`src/rtl/axis_pkt_arbiter.sv`:
```
// Round-robin AXI-Stream packet arbiter: S_COUNT sources onto one master port,
// grant held from first beat through TLAST, one idle cycle between packets.
module axis_pkt_arbiter #(
    parameter int unsigned S_COUNT      = 4,
    parameter int unsigned T_DATA_WIDTH = 8,
    parameter int unsigned T_ID_WIDTH   = 8,
    parameter int unsigned T_USER_WIDTH = 8,
    localparam int unsigned GW          = $clog2(S_COUNT)
) (
    input  logic                             clk,
    input  logic                             reset_n,
    input  logic [S_COUNT*T_DATA_WIDTH-1:0]  s_data,
    input  logic [S_COUNT*T_ID_WIDTH-1:0]    s_id,
    input  logic [S_COUNT*T_USER_WIDTH-1:0]  s_user,
    input  logic [S_COUNT-1:0]               s_last,
    input  logic [S_COUNT-1:0]               s_valid,
    output logic [S_COUNT-1:0]               s_ready,
    output logic [T_DATA_WIDTH-1:0]          m_data,
    output logic [T_ID_WIDTH-1:0]            m_id,
    output logic [T_USER_WIDTH-1:0]          m_user,
    output logic                             m_last,
    output logic                             m_valid,
    input  logic                             m_ready,
    output logic [GW-1:0]                    grant_idx,
    output logic                             busy
);

    typedef enum logic {
        IDLE = 1'b0,
        BUSY = 1'b1
    } state_t;

    state_t          state_q, state_d;
    logic [GW-1:0]   grant_q, grant_d;
    logic [GW-1:0]   rr_q, rr_d;

    logic            found;
    logic [GW-1:0]   pick;

    logic                    sel_valid;
    logic                    sel_last;
    logic [T_DATA_WIDTH-1:0] sel_data;
    logic [T_ID_WIDTH-1:0]   sel_id;
    logic [T_USER_WIDTH-1:0] sel_user;

    // Round-robin search: first pass covers rr..S_COUNT-1, second pass wraps to 0..rr-1.
    always_comb begin
        found = 1'b0;
        pick  = '0;
        for (int unsigned j = 0; j < S_COUNT; j++) begin
            if (!found && s_valid[j] && (GW'(j) >= rr_q)) begin
                found = 1'b1;
                pick  = GW'(j);
            end
        end
        for (int unsigned j = 0; j < S_COUNT; j++) begin
            if (!found && s_valid[j]) begin
                found = 1'b1;
                pick  = GW'(j);
            end
        end
    end

    // Payload mux for the granted source.
    always_comb begin
        sel_valid = 1'b0;
        sel_last  = 1'b0;
        sel_data  = '0;
        sel_id    = '0;
        sel_user  = '0;
        for (int unsigned j = 0; j < S_COUNT; j++) begin
            if (GW'(j) == grant_q) begin
                sel_valid = s_valid[j];
                sel_last  = s_last[j];
                sel_data  = s_data[j*T_DATA_WIDTH +: T_DATA_WIDTH];
                sel_id    = s_id[j*T_ID_WIDTH +: T_ID_WIDTH];
                sel_user  = s_user[j*T_USER_WIDTH +: T_USER_WIDTH];
            end
        end
    end

    always_ff @(posedge clk or negedge reset_n) begin
        if (!reset_n) begin
            state_q <= IDLE;
            grant_q <= '0;
            rr_q    <= '0;
        end else begin
            state_q <= state_d;
            grant_q <= grant_d;
            rr_q    <= rr_d;
        end
    end

    // Next-state and datapath steering; the master side is a pure mux while BUSY.
    always_comb begin
        state_d = state_q;
        grant_d = grant_q;
        rr_d    = rr_q;
        s_ready = '0;
        m_valid = 1'b0;
        m_last  = 1'b0;
        m_data  = '0;
        m_id    = '0;
        m_user  = '0;
        case (state_q)
            IDLE: begin
                if (found) begin
                    grant_d = pick;
                    state_d = BUSY;
                end
            end
            BUSY: begin
                m_valid = sel_valid;
                m_last  = sel_last;
                m_data  = sel_data;
                m_id    = sel_id;
                m_user  = sel_user;
                for (int unsigned j = 0; j < S_COUNT; j++) begin
                    s_ready[j] = (GW'(j) == grant_q) && m_ready;
                end
                if (sel_valid && m_ready && sel_last) begin
                    rr_d    = (grant_q == GW'(S_COUNT - 1)) ? '0 : grant_q + GW'(1);
                    state_d = IDLE;
                end
            end
            default: state_d = IDLE;
        endcase
    end

    assign grant_idx = grant_q;
    assign busy      = (state_q == BUSY);

endmodule

```
`config.mk`:
```
export PLATFORM = ihp-sg13g2
export DESIGN_NAME = axis_pkt_arbiter
export DESIGN_NICKNAME = d
export VERILOG_FILES = /design/src/rtl/axis_pkt_arbiter.sv
export SDC_FILE = /design/constraint.sdc
export NUM_CORES = 1
export LEC_CHECK = 0
export BUFFER_PORTS_ARGS = -buffer_cell sg13g2_buf_2
export CAP_MARGIN = 5
export CORE_ASPECT_RATIO = 1.2
export CORE_MARGIN = 20
export CORE_UTILIZATION = 35
export CTS_BUF_LIST = sg13g2_buf_16
export CTS_CLUSTER_SIZE = 4
export DETAILED_ROUTE_END_ITERATION = 6
export PLACE_DENSITY = 0.82
export SETUP_SLACK_MARGIN = 0.4
export SLEW_MARGIN = 30
export SYNTH_ARGS = -nofsm -noshare
export SYNTH_HDL_FRONTEND = slang
export SYNTH_SLANG_ARGS = --single-unit
```
`constraint.sdc`:
```
create_clock -name clk -period 1.4 [get_ports clk]
set_input_delay 0.21 -clock clk [delete_from_list [all_inputs] [get_ports clk]]
set_output_delay 0.21 -clock clk [all_outputs]
set_load 0.03 [all_outputs]
```
==> results.md <==
- Status: completed
- Root buffer cell: buf_16
- # diodes: 0
- Most common cell after layout, fill and taps aside: buf_2
- Crit path cell chain: buf_8 > mux4_1 > and2_2 > buf_4
- Power Dens Cells: 978 nW/um^2
- Final #Nets: 370
- Drt first pass iters: 4
- Initial DRC count: 81
- Synth warn: 1
- Area post-placement: 3220 um^2
- Slew Viols, Final: 0
- Tightest Hold Check Type: primary input to async pin
- CTS tree: built
- Total track usage: 8.96%
- Layout cell share with drive strength beyond 1: 70.6%
- Reg2reg end: rr_q[1]
- Final hold slack: 0.304 ns
- ANT nets after route: 0
- Clk Latency, worst-skew pair: 0.12 ns
- Clock H-tree levels: 1
- Clk sink count: 5
- Actual slew at the worst max-slew pin: 0.230 ns
- Pleak: 115 nW
- Routed length per instance: 35.5 um
- Longest Clk Path Bufs: 2
- P&R area growth vs syn: 110%
- Peak supply drop: 9320 uV
- GP Congestion: 0.631
- Mapped Area: 1930 um^2
- R2r startpoint: grant_idx[1]
- Total Wirelength: 9290 um
- CP Data Required Time: 1.19 ns
- Setup violations, final: 0
- CP endpoint kind: primary output
- Final min period: 1.17 ns
- Setup_tns: 0 ns
- Ratio of final minimum period to clock period: 83.4%
- Non-Filler Instances: 262
- TAP cells: 0
- Seq/Total Area, Yosys: 12.7%
- Hold Vio Cnt, Final: 0
- Fill count: 211
- Setup Slack @ Placement: 0.239 ns
- # IOs: 140
- Pin count of the biggest net entering global routing: 9
- Grt ovf: 0
- Vias in the first global route: 1401
- Critical path arrival: 0.96 ns
- CTS buffer count: 3
- DR DRC count: 0
- Final WS setup: 0.232 ns
- Slew HR: 90.8%
- Vias/cell: 5.49
- Dpl cells: 245
- Max Cap Viol: 0
- R2R Setup Slk: 0.29 ns
- Commonest cells after routing, fill and taps aside: buf_2 (114), mux4_1 (26), buf_8 (26)
- Post-DP HPWL: 7370 um
- Unrepaired setup endpoints after global routing: true
- Initial antenna violation count: 0
- Die area: 13100 um^2
- First-pass GRT wire length: 11900 um
- CORE AREA: 5080 um^2
- Post-Route Utilization: 79.8%
- Achievable Freq: 0.856 GHz
- Max-fanout violation count: 0
- R2R cell count: 7
- Layout Skew: 0.0000972 ns
- Critical Path Start Type: flop
- Crit path max fanout: 7
- Slowest-stage cell, CP: dfrbpq_2
- Via count: 1438
- Design area: 4050 um^2
- IO Port Bufs: 139
- Synthesized Nets: 209
- Yosys cell types: 20
- Post-Syn Instances: 102
- Starting Density: 37.9%
- Avg Inst Size Synth: 18.9 um^2
- CP max stage delay: 0.27 ns
- Worst-path clk slew: 0.02 ns
- Tot Pwr: 3.96 mW
- Site Rows: 20
- Die width: 108 um
- CP Class: flop to primary output
- Height of the die: 121 um
- Synthesized flop and latch total: 5
## synth_stat cells (all sizes together)
cell | count | area share, %
and2 | 27 | 13
mux4 | 26 | 51
buf | 12 | 8.0
nor2 | 7 | 2.6
dfrbpq | 5 | 13
a21oi | 4 | 1.9
inv | 4 | 1.1
o21ai | 3 | 1.4
mux2 | 2 | 1.9
nand2 | 2 | 0.75
nand2b | 2 | 0.94
nor3 | 2 | 0.94
a221oi | 1 | 0.75
nand3 | 1 | 0.47
nand4 | 1 | 0.56
nor2b | 1 | 0.47
nor4 | 1 | 0.56
xor2 | 1 | 0.75
## flip-flops by register name (all words and copies together) (netlist names)
register   count
busy           1
grant_idx      2
rr_q           2
## report_power, final
group | internal, mW | switching, mW
Combinational | 1.96 | 1.26
Sequential | 0.279 | 0.0778
Clock | 0.313 | 0.0725
Total | 2.55 | 1.41
## repair_timing
| action | in CTS | in global routing |
|---|---|---|
| endpoints found under the setup margin | 33 | 33 |
| pin swaps | 5 | 4 |
| hold buffers | 0 | 0 |
| gates resized for setup | 71 | 11 |
| cloned | 0 | 0 |
| setup buffers | 10 | 3 |
## layer usage
layer	wire length, um	vias to the layer above	GRT usage (%)	part of all wire, %
Metal5	0	-	0	0
Metal4	213	0	0	2.3
Metal2	6290	665	28.0	68
Metal3	2790	33	10.0	30
Metal1	-	740	-	-
## critical path: cells and delay by family, from the launching register on
kind | cells | cell delay, ns
buffers and inverters | 2 | 0.22
AND/OR/NAND/NOR | 1 | 0.11
multiplexers | 1 | 0.24
flip-flops | 1 | 0.27
## worst max-delay path by stage
stage,start,cells after the start,end,slack (ns)
after CTS,grant_idx[1],4,m_user[3],0.25
after detailed placement,grant_idx[1],4,m_user[6],0.24
final,grant_idx[1],4,m_data[5],0.23
after global routing,grant_idx[1],7,rr_q[1],0.20
after global placement,grant_idx[1],4,m_id[3],0.27
after floorplan,grant_idx[1],5,m_data[0],0.36
## cell families (layout without fill, tap and decap cells)
family	after synthesis	count (layout)	share of synthesized area, %
buf+inv	16	176	9.13
simple gates	44	44	20.1
compound gates	8	8	4.05
flops	5	5	12.7
mux	28	28	53.3
xor+xnor	1	1	0.753
## cell type report
type	instances	area, um^2	area share (%)
clock buffers	3	136	3.36
clock inverters	1	5.44	0.134
inverters	4	27.2	0.672
multi-input cells	81	1560	38.5
flip-flops and latches	5	250	6.18
repair buffers	168	2070	51.2
(Power assumes the default switching activity.)
